This design was run with a modified .lib file in place of the original IHP SG13G2 PDK's. Gate delays, capacitances and power were changed (see the excerpt below), so these are not the results of the original IHP SG13G2. The PDK's .lef, .gds and wire RC files are unchanged.

--- src/rtl/hazard_pkg.sv ---
// Shared types, forwarding-select codes and Tnew lookup for the D-stage hazard controller.
package hazard_pkg;

    localparam int unsigned REG_W  = 5;
    localparam int unsigned CLS_W  = 3;
    localparam int unsigned FSEL_W = 3;
    localparam int unsigned TUSE_W = 2;

    typedef enum logic [CLS_W-1:0] {
        CLS_NONE = 3'd0,
        CLS_LINK = 3'd1,
        CLS_ALU  = 3'd2,
        CLS_MDR  = 3'd3,
        CLS_LOAD = 3'd4
    } cls_e;

    typedef enum logic [1:0] {
        STG_E = 2'd0,
        STG_M = 2'd1,
        STG_W = 2'd2
    } stage_e;

    localparam logic [FSEL_W-1:0] FSEL_PC8_E = 3'b000;
    localparam logic [FSEL_W-1:0] FSEL_PC8_M = 3'b001;
    localparam logic [FSEL_W-1:0] FSEL_ALU_M = 3'b010;
    localparam logic [FSEL_W-1:0] FSEL_MD_M  = 3'b011;
    localparam logic [FSEL_W-1:0] FSEL_RES_W = 3'b100;
    localparam logic [FSEL_W-1:0] FSEL_RF    = 3'b111;

    localparam logic [TUSE_W-1:0] TUSE_NONE = 2'd3;

    typedef struct packed {
        logic             valid;
        logic [REG_W-1:0] dst;
        cls_e             cls;
    } stage_rec_t;

    typedef struct packed {
        logic              stall;
        logic [FSEL_W-1:0] fsel;
    } fwd_t;

    localparam stage_rec_t REC_BUBBLE = '{valid: 1'b0, dst: '0, cls: CLS_NONE};

    // Cycles until a producer in the given stage has its result available.
    function automatic logic [TUSE_W-1:0] tnew(input cls_e cls, input stage_e stg);
        logic [TUSE_W-1:0] t;
        t = 2'd0;
        case (stg)
            STG_E: begin
                case (cls)
                    CLS_ALU:  t = 2'd1;
                    CLS_MDR:  t = 2'd1;
                    CLS_LOAD: t = 2'd2;
                    default:  t = 2'd0;
                endcase
            end
            STG_M:   t = (cls == CLS_LOAD) ? 2'd1 : 2'd0;
            default: t = 2'd0;
        endcase
        return t;
    endfunction

    // Forwarding select and stall for one D-stage operand; youngest matching stage wins.
    function automatic fwd_t operand_check(input logic [REG_W-1:0] src, input logic [TUSE_W-1:0] tuse,
                                           input stage_rec_t e, input stage_rec_t m, input stage_rec_t w);
        fwd_t r;
        r.stall = 1'b0;
        r.fsel  = FSEL_RF;
        if (src != '0) begin
            if (e.valid && (e.dst == src)) begin
                r.stall = (tnew(e.cls, STG_E) > tuse);
                if (e.cls == CLS_LINK) r.fsel = FSEL_PC8_E;
            end else if (m.valid && (m.dst == src)) begin
                r.stall = (tnew(m.cls, STG_M) > tuse);
                case (m.cls)
                    CLS_LINK: r.fsel = FSEL_PC8_M;
                    CLS_ALU:  r.fsel = FSEL_ALU_M;
                    CLS_MDR:  r.fsel = FSEL_MD_M;
                    default:  r.fsel = FSEL_RF;
                endcase
            end else if (w.valid && (w.dst == src)) begin
                r.fsel = FSEL_RES_W;
            end
        end
        return r;
    endfunction

endpackage

--- src/rtl/hazard_ctrl_if.sv ---
// D-stage operand/producer description in, forwarding selects and stall out.
interface hazard_ctrl_if;
    import hazard_pkg::*;

    logic [REG_W-1:0]  rs_D;
    logic [REG_W-1:0]  rt_D;
    logic [TUSE_W-1:0] tuse_rs_D;
    logic [TUSE_W-1:0] tuse_rt_D;
    logic [REG_W-1:0]  wr_D;
    logic [CLS_W-1:0]  cls_D;
    logic              md_start_D;
    logic              md_div_D;
    logic              md_use_D;
    logic [FSEL_W-1:0] fsel1_D;
    logic [FSEL_W-1:0] fsel2_D;
    logic              stall;
    logic              md_busy;

    modport master (
        output rs_D, rt_D, tuse_rs_D, tuse_rt_D, wr_D, cls_D, md_start_D, md_div_D, md_use_D,
        input  fsel1_D, fsel2_D, stall, md_busy
    );

    modport slave (
        input  rs_D, rt_D, tuse_rs_D, tuse_rt_D, wr_D, cls_D, md_start_D, md_div_D, md_use_D,
        output fsel1_D, fsel2_D, stall, md_busy
    );
endinterface

--- src/rtl/md_busy_counter.sv ---
// Multiply/divide busy counter: loads on issue into E, counts down to zero.
module md_busy_counter #(
    parameter int unsigned MULT_CYCLES = 5,
    parameter int unsigned DIV_CYCLES  = 10
) (
    input  logic clk,
    input  logic reset,
    input  logic i_load,
    input  logic i_div,
    output logic o_busy
);
    localparam int unsigned MAX_CYCLES = (DIV_CYCLES > MULT_CYCLES) ? DIV_CYCLES : MULT_CYCLES;
    localparam int unsigned CNT_W      = $clog2(MAX_CYCLES + 1);

    logic [CNT_W-1:0] r_count;

    // A load always beats the decrement; otherwise saturate at zero.
    always_ff @(posedge clk) begin
        if (reset) begin
            r_count <= '0;
        end else if (i_load) begin
            r_count <= i_div ? CNT_W'(DIV_CYCLES) : CNT_W'(MULT_CYCLES);
        end else if (r_count != '0) begin
            r_count <= r_count - CNT_W'(1);
        end
    end

    assign o_busy = (r_count != '0);
endmodule

--- src/rtl/hazard_ctrl.sv ---
// Decode-stage hazard controller: E/M/W producer tracking, forwarding selects, stall, MDU busy.
module hazard_ctrl
    import hazard_pkg::*;
#(
    parameter int unsigned MULT_CYCLES = 5,
    parameter int unsigned DIV_CYCLES  = 10
) (
    input  logic          clk,
    input  logic          reset,
    hazard_ctrl_if.slave  hz
);
    stage_rec_t r_e;
    stage_rec_t r_m;
    stage_rec_t r_w;
    logic       r_e_md;

    fwd_t w_rs;
    fwd_t w_rt;
    logic w_md_busy;
    logic w_md_stall;
    logic w_stall;
    logic w_md_load;

    // Per-operand hazard decisions, purely from the stage records and D inputs.
    always_comb begin
        w_rs = operand_check(hz.rs_D, hz.tuse_rs_D, r_e, r_m, r_w);
        w_rt = operand_check(hz.rt_D, hz.tuse_rt_D, r_e, r_m, r_w);
    end

    // HI/LO users wait while the MDU counts or an md op has just entered E.
    assign w_md_stall = hz.md_use_D & (w_md_busy | (r_e.valid & r_e_md));
    assign w_stall    = w_rs.stall | w_rt.stall | w_md_stall;
    assign w_md_load  = hz.md_start_D & ~w_stall;

    assign hz.fsel1_D = w_rs.fsel;
    assign hz.fsel2_D = w_rt.fsel;
    assign hz.stall   = w_stall;
    assign hz.md_busy = w_md_busy;

    // Pipeline advance; a stall injects a bubble into E while M and W keep moving.
    always_ff @(posedge clk) begin
        if (reset) begin
            r_e    <= REC_BUBBLE;
            r_m    <= REC_BUBBLE;
            r_w    <= REC_BUBBLE;
            r_e_md <= 1'b0;
        end else begin
            r_w <= r_m;
            r_m <= r_e;
            if (w_stall) begin
                r_e    <= REC_BUBBLE;
                r_e_md <= 1'b0;
            end else begin
                r_e    <= '{valid: 1'b1, dst: hz.wr_D, cls: cls_e'(hz.cls_D)};
                r_e_md <= hz.md_start_D;
            end
        end
    end

    md_busy_counter #(
        .MULT_CYCLES (MULT_CYCLES),
        .DIV_CYCLES  (DIV_CYCLES)
    ) u_md_busy_counter (
        .clk    (clk),
        .reset  (reset),
        .i_load (w_md_load),
        .i_div  (hz.md_div_D),
        .o_busy (w_md_busy)
    );
endmodule
--- src/flat_wrapper.sv ---
// flat-port wrapper written by rule: the top's interface ports become plain ports
module hazard_ctrl_flat import hazard_pkg::*;
#(
    parameter int unsigned MULT_CYCLES = 5,
    parameter int unsigned DIV_CYCLES  = 10
)
  (clk, reset, hz_rs_D, hz_rt_D, hz_tuse_rs_D, hz_tuse_rt_D, hz_wr_D, hz_cls_D, hz_md_start_D, hz_md_div_D, hz_md_use_D, hz_fsel1_D, hz_fsel2_D, hz_stall, hz_md_busy);
  hazard_ctrl_if hz_i ();
  input  logic clk;
  input  logic reset;
  input wire logic [$bits(hz_i.rs_D)-1:0] hz_rs_D;
  input wire logic [$bits(hz_i.rt_D)-1:0] hz_rt_D;
  input wire logic [$bits(hz_i.tuse_rs_D)-1:0] hz_tuse_rs_D;
  input wire logic [$bits(hz_i.tuse_rt_D)-1:0] hz_tuse_rt_D;
  input wire logic [$bits(hz_i.wr_D)-1:0] hz_wr_D;
  input wire logic [$bits(hz_i.cls_D)-1:0] hz_cls_D;
  input wire logic [$bits(hz_i.md_start_D)-1:0] hz_md_start_D;
  input wire logic [$bits(hz_i.md_div_D)-1:0] hz_md_div_D;
  input wire logic [$bits(hz_i.md_use_D)-1:0] hz_md_use_D;
  output wire logic [$bits(hz_i.fsel1_D)-1:0] hz_fsel1_D;
  output wire logic [$bits(hz_i.fsel2_D)-1:0] hz_fsel2_D;
  output wire logic [$bits(hz_i.stall)-1:0] hz_stall;
  output wire logic [$bits(hz_i.md_busy)-1:0] hz_md_busy;
  assign hz_i.rs_D = hz_rs_D;
  assign hz_i.rt_D = hz_rt_D;
  assign hz_i.tuse_rs_D = hz_tuse_rs_D;
  assign hz_i.tuse_rt_D = hz_tuse_rt_D;
  assign hz_i.wr_D = hz_wr_D;
  assign hz_i.cls_D = hz_cls_D;
  assign hz_i.md_start_D = hz_md_start_D;
  assign hz_i.md_div_D = hz_md_div_D;
  assign hz_i.md_use_D = hz_md_use_D;
  assign hz_fsel1_D = hz_i.fsel1_D;
  assign hz_fsel2_D = hz_i.fsel2_D;
  assign hz_stall = hz_i.stall;
  assign hz_md_busy = hz_i.md_busy;
  hazard_ctrl #(.MULT_CYCLES(MULT_CYCLES), .DIV_CYCLES(DIV_CYCLES)) u_core (.clk(clk), .reset(reset), .hz(hz_i));
endmodule
--- config.mk ---
export PLATFORM = ihp-sg13g2
export DESIGN_NAME = hazard_ctrl_flat
export DESIGN_NICKNAME = d
export VERILOG_FILES = /design/src/rtl/hazard_pkg.sv /design/src/rtl/hazard_ctrl_if.sv /design/src/rtl/md_busy_counter.sv /design/src/rtl/hazard_ctrl.sv /design/src/flat_wrapper.sv
export SDC_FILE = /design/constraint.sdc
export NUM_CORES = 1
export LEC_CHECK = 0
export ABC_AREA = 1
export BUFFER_PORTS_ARGS = -buffer_cell sg13g2_buf_2
export CAP_MARGIN = 20
export CELL_PAD_IN_SITES_DETAIL_PLACEMENT = 0
export CELL_PAD_IN_SITES_GLOBAL_PLACEMENT = 1
export CORE_MARGIN = 20
export CORE_UTILIZATION = 40
export CTS_CLUSTER_SIZE = 4
export DETAILED_ROUTE_END_ITERATION = 7
export LIB_FILES = /design/modified/sg13g2_stdcell_typ_1p20V_25C.lib
export PLACE_DENSITY_LB_ADDON = 0.1
export SYNTH_ARGS = -nofsm -noshare
export SYNTH_HDL_FRONTEND = slang
export SYNTH_SLANG_ARGS = --single-unit
--- constraint.sdc ---
create_clock -name clk -period 1.8 [get_ports clk]
set_input_delay 0.09 -clock clk [delete_from_list [all_inputs] [get_ports clk]]
set_output_delay 0.09 -clock clk [all_outputs]
set_load 0.1 [all_outputs]
--- ihp-sg13g2_excerpts/config.mk ---
# Excerpt of ihp-sg13g2/config.mk
# A value set with ?= is a default, which the design's own settings replace.
export DONT_USE_CELLS += \
sg13g2_lgcp_1 \
sg13g2_sighold \
sg13g2_slgcp_1 \
sg13g2_dfrbp_2
export IO_PLACER_V ?= Metal2
export IO_PLACER_H ?= Metal3
export MIN_ROUTING_LAYER    ?= Metal2
export MAX_ROUTING_LAYER    ?= Metal5
--- ihp-sg13g2_excerpts/tech.lef ---
# Excerpt of ihp-sg13g2/lef/sg13g2_tech.lef
LAYER Metal2
  TYPE ROUTING ;
  DIRECTION VERTICAL ;
  PITCH 0.48 ;
  WIDTH 0.20 ;
END Metal2
LAYER Metal3
  TYPE ROUTING ;
  DIRECTION HORIZONTAL ;
  PITCH 0.42 ;
  WIDTH 0.20 ;
END Metal3
LAYER Metal4
  TYPE ROUTING ;
  DIRECTION VERTICAL ;
  PITCH 0.48 ;
  WIDTH 0.20 ;
END Metal4
LAYER Metal5
  TYPE ROUTING ;
  DIRECTION HORIZONTAL ;
  PITCH 0.42 ;
  WIDTH 0.20 ;
END Metal5
# Excerpt of ihp-sg13g2/lef/sg13g2_stdcell.lef
SITE CoreSite
  CLASS CORE ;
  SIZE 0.48 BY 3.78 ;
END CoreSite
--- ihp-sg13g2_excerpts/setRC.tcl ---
# Excerpt of ihp-sg13g2/setRC.tcl
# kohm/um and pF/um, for estimates until the routed wires are extracted.
set_layer_rc -layer Metal2 -resistance 2.53519E-03 -capacitance 1.69121E-04
set_layer_rc -layer Metal3 -resistance 1.54329E-03 -capacitance 1.82832E-04
set_layer_rc -layer Metal4 -resistance 6.31424E-04 -capacitance 1.66454E-04
set_layer_rc -layer Metal5 -resistance 6.84051E-04 -capacitance 8.57431E-05
set_wire_rc -signal -resistance 2.07259E-03 -capacitance 1.73072E-04
set_wire_rc -clock -resistance 2.48603E-03 -capacitance 1.44812E-04
--- ihp-sg13g2_excerpts/modified/cells.lib ---
/* Modified .lib (not the original IHP SG13G2 values) */
/* An excerpt, not the whole library; the values are the modified ones that the flow read. Cells:
   for some kinds of gate, the type with the most instances after synthesis of run 1. Some cells of
   the worst setup path after layout of run 1 are included. Some of that path's arcs have their
   delay table, with only the index points near the path's slews and loads. Where several tables fit
   an arc's edges, the slowest sets its delay; tables that set no delay on this path are left out.
   The other tables are samples, cut to their first index points. Other cells, attributes and tables
   are omitted. */
/* /design/modified/sg13g2_stdcell_typ_1p20V_25C.lib (modified) */
library (sg13g2_stdcell_typ_1p20V_25C) {
  delay_model : table_lookup;
  capacitive_load_unit (1,pf);
  leakage_power_unit : "1pW";
  time_unit : "1ns";
  voltage_unit : "1V";
  input_threshold_pct_fall : 50;
  input_threshold_pct_rise : 50;
  nom_voltage : 1.2;
  output_threshold_pct_fall : 50;
  output_threshold_pct_rise : 50;
  slew_lower_threshold_pct_fall : 20;
  slew_lower_threshold_pct_rise : 20;
  slew_upper_threshold_pct_fall : 80;
  slew_upper_threshold_pct_rise : 80;
  power_lut_template (POWER_7x7ds1) {
    variable_1 : input_transition_time;
    variable_2 : total_output_net_capacitance;
  }
  lu_table_template (TIMING_DELAY_7x7ds1) {
    variable_1 : input_net_transition;
    variable_2 : total_output_net_capacitance;
  }
  power_lut_template (passive_POWER_7x1ds1) {
    variable_1 : input_transition_time;
  }
  cell (sg13g2_a21oi_1) {
    area : 9.072;
    cell_leakage_power : 227.809;
    pin (Y) {
      direction : "output";
      function : "!((A1*A2)+B1)";
      timing () {
        related_pin : "B1";
        timing_sense : negative_unate;
        timing_type : combinational;
        when : "(A1 * !A2)";
        cell_rise (TIMING_DELAY_7x7ds1) {
          index_1 ("0.0186, 0.0966, 0.174");
          index_2 ("0.001, 0.0234, 0.039");
          values ( \
            "0.0491195, 0.197449, 0.297991", \
            "0.0793364, 0.236562, 0.337379", \
            "0.0977497, 0.273863, 0.375731" \
          );
        }
      }
    }
    pin (A1) {
      direction : "input";
      capacitance : 0.00343587;
    }
    pin (A2) {
      direction : "input";
      capacitance : 0.00347642;
    }
    pin (B1) {
      direction : "input";
      capacitance : 0.00328125;
    }
  }
  cell (sg13g2_and2_1) {
    area : 9.072;
    cell_leakage_power : 233.937;
    pin (X) {
      direction : "output";
      function : "(A*B)";
      timing () {
        related_pin : "A";
        timing_sense : positive_unate;
        timing_type : combinational;
        cell_rise (TIMING_DELAY_7x7ds1) {
          index_1 ("0.0186, 0.0966");
          index_2 ("0.001, 0.0234, 0.039");
          values ( \
            "0.0722643, 0.147239, 0.194876", \
            "0.107351, 0.183387, 0.23094" \
          );
        }
      }
    }
    pin (A) {
      direction : "input";
      capacitance : 0.00256799;
    }
    pin (B) {
      direction : "input";
      capacitance : 0.00256148;
    }
  }
  cell (sg13g2_buf_1) {
    area : 7.2576;
    cell_leakage_power : 217.324;
    pin (X) {
      direction : "output";
      function : "A";
    }
    pin (A) {
      direction : "input";
      capacitance : 0.00190125;
    }
  }
  cell (sg13g2_buf_8) {
    area : 23.5872;
    pin (X) {
      direction : "output";
      function : "A";
      timing () {
        related_pin : "A";
        timing_sense : positive_unate;
        timing_type : combinational;
        cell_fall (TIMING_DELAY_7x7ds1) {
          index_1 ("0.0186, 0.0966, 0.174");
          index_2 ("0.001, 0.1872, 0.312");
          values ( \
            "0.0977132, 0.199305, 0.254668", \
            "0.155307, 0.258774, 0.31423", \
            "0.193652, 0.300474, 0.355953" \
          );
        }
      }
    }
    pin (A) {
      direction : "input";
      capacitance : 0.00719526;
    }
  }
  cell (sg13g2_dfrbpq_1) {
    area : 48.9888;
    cell_leakage_power : 745.353;
    pin (Q) {
      direction : "output";
      function : "IQ";
      timing () {
        related_pin : "CLK";
        timing_sense : non_unate;
        timing_type : rising_edge;
        cell_rise (TIMING_DELAY_7x7ds1) {
          index_1 ("0.0186, 0.0966");
          index_2 ("0.001, 0.0234");
          values ( \
            "0.229779, 0.325687", \
            "0.285008, 0.381762" \
          );
        }
      }
    }
    pin (CLK) {
      direction : "input";
      capacitance : 0.00243732;
      internal_power () {
        rise_power (passive_POWER_7x1ds1) {
          index_1 ("0.0186, 0.0966");
          values ( \
            "0.013698, 0.013219" \
          );
        }
      }
    }
    pin (D) {
      direction : "input";
      capacitance : 0.00124927;
    }
    pin (RESET_B) {
      direction : "input";
      capacitance : 0.00447626;
    }
    ff (IQ,IQN) {
      clear : "RESET_B'";
      clocked_on : "CLK";
      next_state : "D";
    }
  }
  cell (sg13g2_inv_1) {
    area : 5.4432;
    cell_leakage_power : 90.7246;
    pin (Y) {
      direction : "output";
      function : "!(A)";
      timing () {
        related_pin : "A";
        timing_sense : negative_unate;
        timing_type : combinational;
        cell_rise (TIMING_DELAY_7x7ds1) {
          index_1 ("0.0186, 0.0966, 0.174");
          index_2 ("0.001, 0.0234");
          values ( \
            "0.0316696, 0.130741", \
            "0.0613434, 0.196164", \
            "0.0761673, 0.247986" \
          );
        }
      }
    }
    pin (A) {
      direction : "input";
      capacitance : 0.0029248;
    }
  }
  cell (sg13g2_nand2_1) {
    area : 7.2576;
    cell_leakage_power : 147.055;
    pin (Y) {
      direction : "output";
      function : "!(A*B)";
    }
    pin (A) {
      direction : "input";
      capacitance : 0.0026262;
    }
    pin (B) {
      direction : "input";
      capacitance : 0.00271009;
    }
  }
  cell (sg13g2_nand3_1) {
    area : 9.072;
    pin (Y) {
      direction : "output";
      function : "!(A*B*C)";
      timing () {
        related_pin : "C";
        timing_sense : negative_unate;
        timing_type : combinational;
        cell_fall (TIMING_DELAY_7x7ds1) {
          index_1 ("0.0186, 0.0966");
          index_2 ("0.001, 0.0234");
          values ( \
            "0.078297, 0.263743", \
            "0.113563, 0.306555" \
          );
        }
      }
    }
    pin (A) {
      direction : "input";
      capacitance : 0.00262059;
    }
    pin (B) {
      direction : "input";
      capacitance : 0.00273864;
    }
    pin (C) {
      direction : "input";
      capacitance : 0.00271104;
    }
  }
  cell (sg13g2_nor2_1) {
    area : 7.2576;
    cell_leakage_power : 153.408;
    pin (Y) {
      direction : "output";
      function : "!(A+B)";
      internal_power () {
        related_pin : "B";
        rise_power (POWER_7x7ds1) {
          index_1 ("0.0186, 0.0966");
          index_2 ("0.001, 0.0234, 0.039");
          values ( \
            "0.00206115, 0.00244667, 0.00244898", \
            "0.00198418, 0.00221294, 0.00224572" \
          );
        }
      }
    }
    pin (A) {
      direction : "input";
      capacitance : 0.00249336;
    }
    pin (B) {
      direction : "input";
      capacitance : 0.00239363;
    }
  }
  cell (sg13g2_nor2_2) {
    area : 10.8864;
    pin (Y) {
      direction : "output";
      function : "!(A+B)";
      timing () {
        related_pin : "A";
        timing_sense : negative_unate;
        timing_type : combinational;
        cell_rise (TIMING_DELAY_7x7ds1) {
          index_1 ("0.0966, 0.174, 0.3294");
          index_2 ("0.001, 0.0234, 0.039");
          values ( \
            "0.0664918, 0.145112, 0.194034", \
            "0.0790658, 0.170374, 0.22215", \
            "0.0939598, 0.210392, 0.269943" \
          );
        }
      }
    }
    pin (A) {
      direction : "input";
      capacitance : 0.00475872;
    }
    pin (B) {
      direction : "input";
      capacitance : 0.00459554;
    }
  }
  cell (sg13g2_o21ai_1) {
    area : 9.072;
    cell_leakage_power : 236.817;
    pin (Y) {
      direction : "output";
      function : "!((A1+A2)*B1)";
      timing () {
        related_pin : "A2";
        timing_sense : negative_unate;
        timing_type : combinational;
        cell_fall (TIMING_DELAY_7x7ds1) {
          index_1 ("0.0966, 0.174, 0.3294");
          index_2 ("0.001, 0.0234");
          values ( \
            "0.0681965, 0.183928", \
            "0.0820457, 0.215441", \
            "0.098429, 0.266188" \
          );
        }
      }
    }
    pin (A1) {
      direction : "input";
      capacitance : 0.00296696;
    }
    pin (A2) {
      direction : "input";
      capacitance : 0.00293973;
    }
    pin (B1) {
      direction : "input";
      capacitance : 0.00282447;
    }
  }
  cell (sg13g2_tiehi) {
    area : 7.2576;
    cell_leakage_power : 123.681;
    pin (L_HI) {
      direction : "output";
      function : "1";
    }
  }
  cell (sg13g2_xnor2_1) {
    area : 14.5152;
    cell_leakage_power : 469.388;
    pin (Y) {
      direction : "output";
      function : "!(A^B)";
      timing () {
        related_pin : "A";
        timing_sense : positive_unate;
        timing_type : combinational;
        when : "B";
        cell_rise (TIMING_DELAY_7x7ds1) {
          index_1 ("0.0186, 0.0966, 0.174");
          index_2 ("0.001, 0.0234");
          values ( \
            "0.0656323, 0.126813", \
            "0.093519, 0.155586", \
            "0.112595, 0.175661" \
          );
        }
      }
      internal_power () {
        related_pin : "B";
        rise_power (POWER_7x7ds1) {
          index_1 ("0.0186, 0.0966, 0.174");
          index_2 ("0.001, 0.0234");
          values ( \
            "0.0102615, 0.0102189", \
            "0.00982654, 0.0100299", \
            "0.00983373, 0.0100479" \
          );
        }
      }
    }
    pin (A) {
      direction : "input";
      capacitance : 0.00573423;
    }
    pin (B) {
      direction : "input";
      capacitance : 0.00519008;
    }
  }
}
The following results are with the modified .lib, not the original.
; ---- Word level (Yosys, flattened, before mapping)
; Cells that the tools add are included.
[totals]
regBits = 29
in_bits = 27
output_inout_bits = 8
wordCells = 70
[classes]
add_sub_neg = 1
n_lt_le_gt_ge = 4
n_eq_ne = 14
mux = 22
n_bitwise = 7
n_reduce_logical = 12
[ops]
columns = cell, n
row1 = $eq A5 B5 Y1, 6
row2 = $mux W4, 7
row3 = $eq A3 B2 Y1 const B, 4
row4 = $mux W2, 6
row5 = $reduce_bool A5 Y1, 2
row6 = $mux W3, 3
row7 = $mux W9, 1
row8 = $pmux W3 S3, 1
row9 = $eq A3 B1 Y1 const B, 2
row10 = $eq A3 B3 Y1 const B, 2
row11 = $gt A2 B2 Y1, 3
row12 = $logic_and A1 B1 Y1, 6
row13 = $pmux W2 S2, 1
row14 = $reduce_bool A4 Y1, 1
row15 = $reduce_or A2 Y1, 2
row16 = $sub A4 B1 Y4 const B, 1
row17 = $and A1 B1 Y1, 3
row18 = $mux W1, 3
row19 = $or A1 B1 Y1, 3
row20 = $gt A1 B2 Y1, 1
row21 = $reduce_bool A2 Y1, 1
row22 = $not A1 Y1, 1

; ---- Logic depth before layout (Yosys ltp)
; Gate-level depths: netlist of run 1.
[depth]
depth_word = 13
mapped_depth = 13

; ---- Modules after synthesis
; A second synthesis of run 1 with hierarchy kept.
[unflattened]
hier_cells = 226
hier_area_um2 = 3358.4
[modules_own_cells]
columns = module, n_inst, cells_per_inst, area_each_um2, seq_area_each_um2
row1 = hazard_ctrl, 1, 200, 2966.5, 1224.7
row2 = md_busy_counter, 1, 26, 391.9, 196.0

; ---- Least setup slack after synthesis of run 1
; Ideal clock, no wire load.
[synth_path]
path_type = register to register
from = register u_core.u_md_busy_counter.r_count[0]
to = register u_core.u_md_busy_counter.r_count[2]
setup_time_ps = 187
arrival_time_ps = 1973
required_ps = 1613
setup_slack_ps = -360
path_stages_with_launch = 11
n_path_buf = 0
path_cell_list = dfrbpq_1 > nor2_2 > nand2b_2 > nor2_2 > inv_1 > o21ai_1 > nor2b_2 > nand2_2 > nor3_2 > nor2_1 > nor2_1
[synth_via]
elab_chain_cells = 7
[synth_rtl]
columns = element, line
row1 = start: declaration, md_busy_counter.sv:15  ; logic [CNT_W-1:0] r_count;
row2 = start signal: assignment, md_busy_counter.sv:22  ; r_count <= i_div ? CNT_W'(DIV_CYCLES) : CNT_W'(MULT_CYCLES);
row3 = start signal: assignment, md_busy_counter.sv:24  ; r_count <= r_count - CNT_W'(1);
row4 = $reduce_bool A4 Y1 *, md_busy_counter.sv:28  ; assign o_busy = (r_count != '0);
row5 = via hz_md_busy, flat_wrapper.sv:23  ; output wire logic [$bits(hz_i.md_busy)-1:0] hz_md_busy;
row6 = $or A1 B1 Y1 *, hazard_ctrl.sv:31  ; assign w_md_stall = hz.md_use_D & (w_md_busy | (r_e.valid & r_e_md));
row7 = $and A1 B1 Y1 *, hazard_ctrl.sv:31
row8 = $or A1 B1 Y1 *, hazard_ctrl.sv:32  ; assign w_stall = w_rs.stall | w_rt.stall | w_md_stall;
row9 = via hz_stall, flat_wrapper.sv:22  ; output wire logic [$bits(hz_i.stall)-1:0] hz_stall;
row10 = $not A1 Y1 *, hazard_ctrl.sv:33  ; assign w_md_load = hz.md_start_D & ~w_stall;
row11 = $and A1 B1 Y1 *, hazard_ctrl.sv:33
row12 = $mux W4 or $reduce_bool A2 Y1 (tied branches), --
; Mark *: on every way through the listed nets, which the timed path passes. The rest lies on a longest branch. The select of a mux whose other input is x is not followed.
; A chain may end at the register's enable or synchronous reset.

; ---- Final worst setup path of run 1
[layout_path]
from = register u_core.r_m[7] in the netlist's numbering
to = output hz_fsel1_D[1]
[layout_via]
elab_chain_cells = 5
[layout_rtl]
columns = element, line
row1 = start: declaration, hazard_ctrl.sv:13  ; stage_rec_t r_m;
row2 = start signal: assignment, hazard_ctrl.sv:49  ; r_m <= r_e;
row3 = $eq A5 B5 Y1, hazard_pkg.sv:74  ; end else if (m.valid && (m.dst == src)) begin
row4 = $logic_and A1 B1 Y1, hazard_pkg.sv:74
row5 = $mux W3, hazard_pkg.sv:74
row6 = $mux W4, hazard_pkg.sv:71  ; if (e.valid && (e.dst == src)) begin
row7 = $mux W4, hazard_pkg.sv:70  ; if (src != '0) begin
row8 = end: declaration, flat_wrapper.sv:20  ; output wire logic [$bits(hz_i.fsel1_D)-1:0] hz_fsel1_D;
; No other way between the ends.

; ---- Use of the excerpt's cells after synthesis of run 1
[synth_cells_by_type]
columns = cell_type, n, area_um2
row1 = nor2_1, 37, 268.5
row2 = dfrbpq_1, 29, 1420.7
row3 = inv_1, 16, 87.1
row4 = xnor2_1, 15, 217.7
row5 = o21ai_1, 13, 117.9
row6 = a21oi_1, 12, 108.9
row7 = nand2_1, 11, 79.8
row8 = nand3_1, 10, 90.7
row9 = nor2_2, 7, 76.2
row10 = buf_1, 2, 14.5
row11 = and2_1, 1, 9.1
row12 = tiehi, 1, 7.3
row13 = other types (15), 61, 662.2
row14 = all cells, 215, 3160.6

; ---- Worst setup path after layout of run 1, arc by arc
; With extracted wires. A load is pins plus wire; the timer also models wire resistance, so a delay can differ from the table's value at that load.
[layout_launch]
path_type = register to output
launch_clock_arrival_ns = 0.3614
[layout_arcs]
columns = cell_type, arc, edge_in_out, wire_delay_in_ns, input_slew_ns, load_cap_pF, cell_delay_ns, out_arrival_ns
row1 = dfrbpq_1, CLK->Q, rise->rise, 0.0000, 0.0568, 0.0181, 0.3301, 0.6915
row2 = xnor2_1, A->Y, rise->rise, 0.0003, 0.1192, 0.0031, 0.1049, 0.7966
row3 = nand3_1, C->Y, rise->fall, 0.0000, 0.0619, 0.0206, 0.2637, 1.0603
row4 = nor2_2, A->Y, fall->rise, 0.0004, 0.2596, 0.0176, 0.1652, 1.2260
row5 = nor2_2, A->Y, rise->fall, 0.0001, 0.1347, 0.0115, 0.0839, 1.3100
row6 = a21oi_1, B1->Y, fall->rise, 0.0001, 0.0688, 0.0068, 0.1082, 1.4182
row7 = o21ai_1, A2->Y, rise->fall, 0.0001, 0.1054, 0.0082, 0.1074, 1.5257
row8 = buf_8, A->X, fall->fall, 0.0001, 0.0850, 0.1033, 0.2023, 1.7280
[layout_capture]
arrival_time_ns = 1.7296
required_ns = 1.7100
setup_slack_ns = -0.0196

The following results are with the modified .lib, not the original.
==> metrics.txt, run 1 <==
Setup TNS Final=-0.03109 ns; drt wl/cell=20.09 um; FF/Latch Area=1437 um2; Layout Skew=0.006513 ns; MaxCap Viol Count=0; post-synthesis xor/xnor area fraction=9.185%; max incr delay on CP=0.33 ns; unrepaired setup endpoints after global routing=yes; drt total wl=6.308 mm; Num Clock Sinks=29; vias=1535; critical path required time=1.71 ns; Synth area leaders=dfrbpq_1 (45%), nor2_1 (8.5%), xnor2_1 (6.9%), nor2b_1 (3.7%), nor3_1 (3.7%); Yosys cell types=27; filler instances=425; Max Root-Sink Buffers=2; Core Box Area=7345 um2; n_diodes=0; syn_area_per_cell=14.70 um2; CTS tree=built; Final Setup Violations=2; sequential fraction of the synthesis area=44.95%; Core Util, Final=59.66%; WL Metal4=62 um; Critical Path Slowest Stage Cell=dfrbpq_1; largest net degree at the start of global routing=9; buffer and inverter count on the worst path=1; Syn Std Cell Area=3161 um2; gpl congestion=0.4741; I/O pins=35; Area Growth Syn to Fin=38.63%; vias in the first global route=1595; Hold Crit Class=in -> reg; pins over their fanout limit=0; Final HPWL DP=5.046 mm; Worst Setup Path Type=reg -> out; Metal2 wire length=3.645 mm; Root Buffer=buf_4; worst path cell trace=xnor2_1 -> nand3_1 -> nor2_2 -> nor2_2 -> a21oi_1 -> o21ai_1 -> buf_8; failing checks=negative setup slack; Slew headroom=86.75%; routed length on Metal3=2.600 mm; Final Hold Viols=0; CP arrival=1.73 ns; CTS buffer count=9; Synth top area share=44.95%; final worst path period need=1.820 ns; H-tree Lvls=3; IO Port Bufs=34; Max FO, Critical Path=3; Seq cells post-synth=29; Synth Warn #=1; die area=16610 um2; Worst VDD drop=5.420 mV; period utilisation layout=101.1%; fmax=549.6 MHz; Compound-Gate Fraction of Synth Area=7.519%; Worst Setup End Kind=output pin; Die Wd=128.9 um; crit start category=flip-flop; post-route insts no fill=314; initial antenna violation count=0; Global Route Usage Sum=5.576%; Worst Max-Slew Pin Slew=0.3322 ns; Slew Limit Fails=0; Syn Inst Count=215; Rows=22; layout cell share with drive strength beyond 1=36.31%; Final ANT Viol Nets=0; cell mode on critical path=nor2_2; via density per instance=4.889; DR iter-0 viols=40; first-pass GRT wire length=9.720 mm; main combinational cell family by area after synthesis=simple AND/OR/NAND/NOR gates; nets=340; P per Cell Area=469.2 nW/um2; delay-heaviest family, CP=simple AND/OR/NAND/NOR gates; Clk Latency, worst-skew pair=0.37 ns; starting density of the core=43.03%; commonest non-fill, non-tap cell in the layout=buf_2; chip height=128.9 um; Leak=421.4 nW; multiplexer share of the synthesized area=0%; most frequent cells in the layout=buf_2 (30), tiehi (29), nor2_1 (27), dfrbpq_1 (20), nor2_2 (17); Reg clk slew, reported paths=0.06 ns; min setup slack post-route=-0.01963 ns; grt ovf=0; result of the run=complete, but fails checks; drt drc=0; detailed-router iteration count before antenna repair=4; area leader, netlist=dfrbpq_1; simple-gate portion of the synthesized area=32.72%; multi-input logic area=1700 um2; placed cell count=279; tapcell count=0
==> final cells by class <==
| type | count | share of cell area [%] |
|---|---|---|
| clock inverter | 2 | 0.2484 |
| multi-input combinational | 160 | 38.80 |
| tie | 29 | 4.803 |
| sequential | 29 | 32.79 |
| clock buffer | 10 | 3.188 |
| inverter | 22 | 3.727 |
| timing repair buffer | 62 | 16.44 |
==> layer usage <==
| metal | global-route usage [%] | vias up | part of all wire, % |
|---|---|---|---|
| Metal5 | 0 | - | 0 |
| Metal4 | 0 | 0 | 0.98 |
| Metal3 | 8.352 | 13 | 41 |
| Metal2 | 14.72 | 646 | 58 |
| Metal1 | - | 876 | - |
==> cells by family after synthesis <==
group | Yosys count
other cells | 1
flops | 29
compound gates | 26
simple gates | 114
xor+xnor | 20
buf+inv | 25
==> metrics by stage <==
| step | hold slack (ns) | worst slack, ns | instance area, um2 | total power [mW] |
|---|---|---|---|---|
| 2_1_floorplan | 0.2124 | -0.01345 | 3378 | 1.602 |
| 3_3_place_gp | 0.3100 | 0.1342 | 3694 | 1.694 |
| 3_5_place_dp | 0.3120 | 0.1033 | 3694 | 1.699 |
| 4_1_cts | 0.05321 | 0.003700 | 4148 | 2.027 |
| 5_1_grt | 0.05217 | -0.1727 | 4382 | 2.140 |
| 6_report | 0.06262 | -0.01963 | 4382 | 2.056 |
==> what timing repair did <==
item                                    4_1_cts  5_1_grt
endpoints found under the setup margin        7       19
hold buffers                                 10        0
gates cloned                                  0        0
pin swaps                                     5       23
hold endpoints to repair                     14        0
gates resized for setup                      16       39
setup buffers                                 3       10
==> worst reg2reg max path, delay by kind of cell, from the launching register on <==
family          cells  stage delay (ns)
simple gates        8             0.86
flops               1             0.29
buf+inv             2             0.24
compound gates      1             0.11
==> registers in the layout (all words and copies together) (netlist names) <==
| register | cells |
|---|---|
| u_core.r_e | 9 |
| u_core.r_e_md | 1 |
| u_core.r_m | 9 |
| u_core.r_w | 6 |
| u_core.u_md_busy_counter.r_count | 4 |
==> where the power goes <==
group | internal (mW) | total [mW] | switching, mW
combinational | 0.214 | 0.510 | 0.296
clock | 0.145 | 0.296 | 0.151
sequential | 1.22 | 1.25 | 0.0355
total | 1.57 | 2.06 | 0.482
==> synthesized netlist by cell type <==
master / n
nor2_1: 37
dfrbpq_1: 29
inv_1: 16
xnor2_1: 15
nor2b_1: 13
nor3_1: 13
o21ai_1: 13
a21oi_1: 12
nand2_1: 11
nand3_1: 10
nor2b_2: 9
nor2_2: 7
xor2_1: 5
inv_2: 3
inv_4: 3
nand2_2: 3
nand3b_1: 3
buf_1: 2
nor3_2: 2
nor4_1: 2
a22oi_1: 1
and2_1: 1
buf_4: 1
nand2b_1: 1
nand2b_2: 1
nand4_1: 1
tiehi: 1
==> path summary, 6_finish.rpt <==
check                                       from                                  end  slack, ns  cells past startpoint
max                                u_core.r_m[7]                        hz_fsel1_D[1]      -0.02                      7
min                                hz_md_start_D                        u_core.r_e_md       0.06                      3
max reg2reg  u_core.u_md_busy_counter.r_count[1]  u_core.u_md_busy_counter.r_count[2]       0.13                     11
min reg2reg                        u_core.r_e[3]                        u_core.r_m[3]       0.42                      1
No activity file was read; power rests on OpenSTA's default activity.
==> run 2: changes to the inputs <==
--- a/config.mk
+++ b/config.mk
@@ -11,7 +11,7 @@
 export CELL_PAD_IN_SITES_DETAIL_PLACEMENT = 0
 export CELL_PAD_IN_SITES_GLOBAL_PLACEMENT = 1
 export CORE_MARGIN = 20
-export CORE_UTILIZATION = 40
+export CORE_UTILIZATION = 26
 export CTS_CLUSTER_SIZE = 4
 export DETAILED_ROUTE_END_ITERATION = 7
 export LIB_FILES = /design/modified/sg13g2_stdcell_typ_1p20V_25C.lib
The following results are with the modified .lib, not the original.
==> run 2 against run 1 <==
Compared with the run above:
- combinational power is 4.9% lower
- the flow still finishes with violations (negative setup slack)
- clock power is 6.8% higher
- global-route usage fell by 1.1 points
- via count fell by 2.4%
- final cell count is 0.96% lower
- maximum frequency fell by 0.60%
- total power fell by 0.25%
- register-to-register slack barely moved
==> metrics.txt, run 2 (same netlist as run 1, synthesis figures left out) <==
final worst path period need=1.831 ns (+0.01089 ns); Max Root-Sink Buffers=2 (unchanged); first-pass GRT wire length=10.37 mm (+6.7%); Worst Setup End Kind=output pin; CTS tree=built; vias in the first global route=1642 (+2.9%); drt wl/cell=21.82 um (+8.6%); Setup TNS Final=-0.05275 ns (-0.02166 ns); Num Clock Sinks=29 (unchanged); hold path depth=3 (unchanged); chip height=150.3 um (+17%); Root Buffer=buf_4; HP Start=hz_md_start_D; R2R Setup Slk=0.12 ns (about the same); unrepaired setup endpoints after global routing=yes; drt drc=0 (unchanged); fmax=546.3 MHz (-0.60%); detailed-router iteration count before antenna repair=4 (unchanged); Worst Hold Endpoint=u_core.r_e_md; Global Route Usage Sum=4.451% (-1.1 points); crit path from=u_core.r_m[4]; share of total power in combinational logic=23.6% (-1.2 points); DR iter-0 viols=34 (-15%); P per Cell Area=474.3 nW/um2 (+1.1%); Slew Limit Fails=0 (unchanged); most frequent cells in the layout=nor2_1 (30), tiehi (29), buf_2 (28), dfrbpq_1 (20), xnor2_1 (15); Layout Skew=0.009713 ns (+0.003200 ns); Worst Max-Slew Pin Slew=0.3332 ns (+0.0009522 ns); commonest non-fill, non-tap cell in the layout=nor2_1; Die Wd=150.3 um (+17%); delay-heaviest family, CP=simple AND/OR/NAND/NOR gates; drt total wl=6.787 mm (+7.6%); layout cell share with drive strength beyond 1=32.48% (-3.8 points); Slew headroom=86.71% (about the same); gpl congestion=0.4882 (+3.0%); largest net degree at the start of global routing=9 (unchanged); Final ANT Viol Nets=0 (unchanged); period utilisation layout=101.7% (+0.61 points); Worst VDD drop=2.739 mV (-49%); Final Hold Viols=0 (unchanged); Worst Setup Path Type=reg -> out; Rows=28 (+27%); vias=1498 (-2.4%); grt ovf=0 (unchanged); pre-CTS setup slack=0.1505 ns (+0.04718 ns); sequential share of power=61.0% (+0.2 points); clock power share=15.4% (+1.0 points); MaxCap Viol Count=0 (unchanged); CP arrival=1.74 ns (about the same); starting density of the core=27.17% (-16 points); DP Area=3689 um2 (-0.15%); max incr delay on CP=0.31 ns (-0.02 ns); initial antenna violation count=0 (unchanged); failing checks=negative setup slack; Sw Ratio=23.12% (-0.33 points); Top Registers=u_core.r_e: 9 flops, u_core.r_m: 9 flops, u_core.r_w: 6 flops; tapcell count=0 (unchanged); worst path cell trace=inv_4 -> nor2_2 -> nor2_1 -> nand3_1 -> nor2_2 -> nor2_2 -> a21oi_2 -> o21ai_1 -> buf_8; Leak=983.7 nW (+130%); I/O pins=35 (unchanged); post-route insts no fill=311 (-0.96%); via density per instance=4.817 (-1.5%); Clk Latency, worst-skew pair=0.37 ns (about the same); Final Instance Area=4324 um2 (-1.3%); buffer and inverter count on the worst path=2 (+1); crit start category=flip-flop; Area Growth Syn to Fin=36.80%; Final HPWL DP=5.462 mm (+8.2%); critical path required time=1.71 ns (about the same); Final Power=2.051 mW (-0.25%); die area=22580 um2 (+36%); Max FO, Critical Path=3 (unchanged); result of the run=complete, but fails checks; Reg clk slew, reported paths=0.06 ns (about the same); r2r worst-path depth=10 (-1); nets=333 (-2.1%); Int Pwr=1.576 mW (+0.14%); IO Port Bufs=34 (unchanged); placed cell count=278 (-0.36%); cell mode on critical path=nor2_2; sw power=0.4742 mW (-1.6%); FF-to-FF End=u_core.r_e_md; n_diodes=0 (unchanged); CTS buffer count=9 (unchanged); Core Box Area=11630 um2 (+58%); RR Startpoint=u_core.r_e[4]; Final Setup Violations=3 (+1); Hold Crit Class=in -> reg; H-tree Lvls=3 (unchanged); pins over their fanout limit=0 (unchanged); Critical Path Slowest Stage Cell=dfrbpq_2; min setup slack post-route=-0.03052 ns (-0.01089 ns)
[run 2: cell type report]
type                    count  area (um2)
clock inverters             3       16.33
multi-input cells         160        1631
tie cells                  29       210.5
flip-flops and latches     29        1437
fillers                   804        7310
inverters                  22       168.7
clock buffers              13       159.7
repair buffers             55       700.4
[run 2: repair_timing]
action,CTS,global route
resized for setup,23,22
setup buffers,4,3
cloned,0,0
setup endpoints to repair,7,14
endpoints found under the hold margin,14,0
pin swaps,4,12
hold buffers,10,0
[run 2: worst max path at each step]
stage / end / slack, ns / cells past startpoint
finish: hz_fsel1_D[1] / -0.03 / 9
CTS: hz_stall / -0.04 / 7
floorplan: u_core.u_md_busy_counter.r_count[0] / -0.01 / 10
global placement: u_core.r_e[8] / 0.13 / 11
global route: hz_fsel1_D[1] / -0.19 / 8
detailed placement: u_core.r_e[8] / 0.15 / 11
[run 2: worst min-delay path, cell delays in order]
cell and delay [ns]:
buf_2 0.09, inv_1 0.13, nor2_2 0.06
[run 2: stage by stage]
| step | hold WS, ns | util (%) |
|---|---|---|
| floorplan | 0.2124 | - |
| global placement | 0.3132 | 31.71 |
| detailed placement | 0.3121 | 31.71 |
| CTS | 0.03874 | 36.21 |
| global route | 0.03817 | 37.16 |
| finish | 0.06025 | 37.16 |
[run 2: power groups by stage]
stage | Sequential (mW) | Clock (mW) | Combinational (mW)
2_1_floorplan | 1.25 | 0 | 0.348
3_3_place_gp | 1.26 | 0 | 0.440
3_5_place_dp | 1.26 | 0 | 0.438
4_1_cts | 1.25 | 0.338 | 0.481
5_1_grt | 1.25 | 0.371 | 0.536
6_report | 1.25 | 0.316 | 0.485
[run 2: metal layers]
layer   vias up  global-route usage (%)  wire (um)
Metal5        -                       0          0
Metal4        0                       0         49
Metal3        8                   7.370       3041
Metal2      620                   10.82       3695
Metal1      870                       -          -
==> run 3: changes to the inputs <==
--- a/config.mk
+++ b/config.mk
@@ -16,6 +16,7 @@
 export DETAILED_ROUTE_END_ITERATION = 7
 export LIB_FILES = /design/modified/sg13g2_stdcell_typ_1p20V_25C.lib
 export PLACE_DENSITY_LB_ADDON = 0.1
+export SKIP_CTS_REPAIR_TIMING = 1
 export SYNTH_ARGS = -nofsm -noshare
 export SYNTH_HDL_FRONTEND = slang
 export SYNTH_SLANG_ARGS = --single-unit
==> constraint.sdc (replaced) <==
create_clock -name clk -period 1.48 [get_ports clk]
set_input_delay 0.074 -clock clk [delete_from_list [all_inputs] [get_ports clk]]
set_output_delay 0.074 -clock clk [all_outputs]
set_load 0.1 [all_outputs]
The following results are with the modified .lib, not the original.
==> run 3 against run 2 <==
Compared with the run above:
- register-to-register slack lost 0.29 ns
- worst hold slack lost 0.012 ns
- critical endpoint is now hz_stall
- count of clock-buffer cells in the layout shrank 3
- utilization grew 2.5 points
- the run still ends with negative setup slack unresolved
==> metrics.txt, run 3 (same netlist as run 1, synthesis figures left out) <==
result of the run=complete, but fails checks; failing checks=negative setup slack; Max Root-Sink Buffers=2 (unchanged); drt wl/cell=20.43 um (-6.4%); Worst VDD drop=8.260 mV (+200%); crit start category=flip-flop; Slew Limit Fails=0 (unchanged); I/O pins=35 (unchanged); starting density of the core=27.17% (unchanged); Clk Latency, worst-skew pair=0.37 ns (about the same); sw power=0.6120 mW (+29%); via density per instance=4.716 (-2.1%); Max FO, Critical Path=3 (unchanged); die area=22580 um2 (unchanged); Root Buffer=buf_4; Leak=956.1 nW (-2.8%); Metal2 wire length=3.749 mm (+1.5%); largest net degree at the start of global routing=9 (unchanged); Worst Setup End Kind=output pin; fmax=558.2 MHz; gpl congestion=0.4874 (-0.16%); tapcell count=0 (unchanged); Top Registers=u_core.r_e: 9 flops, u_core.r_m: 9 flops, u_core.r_w: 6 flops; multi-input logic area=1646 um2 (+0.89%); pins over their fanout limit=0 (unchanged); clock power share=14.3% (-1.1 points); Area Growth Syn to Fin=45.92%; most frequent cells in the layout=buf_1 (36), nor2_1 (30), buf_2 (29), tiehi (29), dfrbpq_1 (20); grt ovf=0 (unchanged); chip height=150.3 um (unchanged); initial antenna violation count=0 (unchanged); Die Wd=150.3 um (unchanged); Final Power=2.619 mW (+28%); Reg clk slew, reported paths=0.06 ns (about the same); Hold Crit Class=in -> reg; max incr delay on CP=0.31 ns (about the same); Layout Skew=0.01279 ns (+0.003075 ns); unrepaired setup endpoints after global routing=yes; Critical Path Slowest Stage Cell=dfrbpq_2; Sw Ratio=23.37% (+0.25 points); filler instances=777 (-3.4%); share of total power in combinational logic=28.0% (+4.4 points); vias=1594 (+6.4%); Slew headroom=88.82% (+2.1 points); CP arrival=1.72 ns (-0.02 ns); Num Clock Sinks=29 (unchanged); P per Cell Area=567.8 nW/um2 (+20%); Worst Setup Path Type=reg -> out; nets=364 (+9.3%); sequential share of power=57.7% (-3.3 points); min setup slack post-route=-0.3115 ns (-0.2810 ns); CTS buffer count=9 (unchanged); layout cell share with drive strength beyond 1=31.95% (-0.52 points); final worst path period need=1.791 ns; FF/Latch Area=1437 um2 (unchanged); Final ANT Viol Nets=0 (unchanged); Hold WS=0.04796 ns (-0.01229 ns); commonest non-fill, non-tap cell in the layout=buf_1; Worst Max-Slew Pin Slew=0.2802 ns (-0.05292 ns); Rows=28 (unchanged); period utilisation layout=121.0%; MaxCap Viol Count=0 (unchanged); WL Metal4=76 um (+55%); Setup TNS Final=-3.139 ns (-3.087 ns); CTS tree=built; IO Port Bufs=34 (unchanged); drt total wl=6.904 mm (+1.7%); n_diodes=0 (unchanged); first-pass GRT wire length=10.20 mm (-1.6%); Final HPWL DP=5.503 mm (+0.76%); Core Box Area=11630 um2 (unchanged); vias in the first global route=1630 (-0.73%); drt drc=0 (unchanged); Global Route Usage Sum=4.375% (-0.077 points); detailed-router iteration count before antenna repair=4 (unchanged); critical path required time=1.41 ns (-0.30 ns); DR iter-0 viols=85 (+150%); Final Hold Viols=0 (unchanged); Int Pwr=2.006 mW (+27%); H-tree Lvls=3 (unchanged); Final Setup Violations=21 (+18); routed length on Metal3=3.078 mm (+1.2%); worst path cell trace=xnor2_1 -> nand3_1 -> buf_1 -> nor3_1 -> o21ai_1 -> nand2_2 -> buf_16
## run 3: worst max-delay path, delay by kind of cell (launching register included)
family | cells | cell delay, ns
AO/OA/AOI/OAI | 1 | 0.14
XOR/XNOR | 1 | 0.10
flip-flops | 1 | 0.31
buffers and inverters | 2 | 0.33
AND/OR/NAND/NOR | 3 | 0.47
## run 3: metal layers
metal   GRT usage (%)  part of all wire [%]
Metal5              0                     0
Metal4              0                   1.1
Metal2          11.09                    54
Metal3          6.893                    45
## run 3: power by group through the flow
| stage | Combinational, mW | Clock (mW) | Sequential [mW] |
|---|---|---|---|
| detailed placement | 0.587 | 0 | 1.53 |
| global route | 0.796 | 0.442 | 1.52 |
| global placement | 0.592 | 0 | 1.53 |
| finish | 0.733 | 0.373 | 1.51 |
| CTS | 0.590 | 0.398 | 1.50 |
| floorplan | 0.423 | 0 | 1.52 |
## run 3: cell type report
cell class / instances / area share (%)
clock buffers: 10 / 3.029
clock inverters: 2 / 0.2360
inverters: 22 / 3.541
multi-input cells: 160 / 35.68
flip-flops and latches: 29 / 31.16
tie cells: 29 / 4.563
repair buffers: 86 / 21.79
## run 3: final timing paths
check | start | end | slack [ns] | cells after the start
min reg2reg | u_core.r_e[3] | u_core.r_m[3] | 0.40 | 1
max reg2reg | u_core.r_e[7] | u_core.u_md_busy_counter.r_count[1] | -0.17 | 13
max | u_core.r_m[5] | hz_stall | -0.31 | 7
min | hz_md_start_D | u_core.r_e_md | 0.05 | 3
## run 3: stage by stage
stage                     setup WS, ns  utilization (%)  std cells  area [um2]
after floorplan                -0.3332                -        243        3378
after global placement        -0.08880            33.80        311        3932
after detailed placement       -0.1150            33.80        311        3932
after CTS                      -0.4974            35.09        323        4082
after global routing           -0.4686            39.64        338        4612
final                          -0.3115            39.64        338        4612
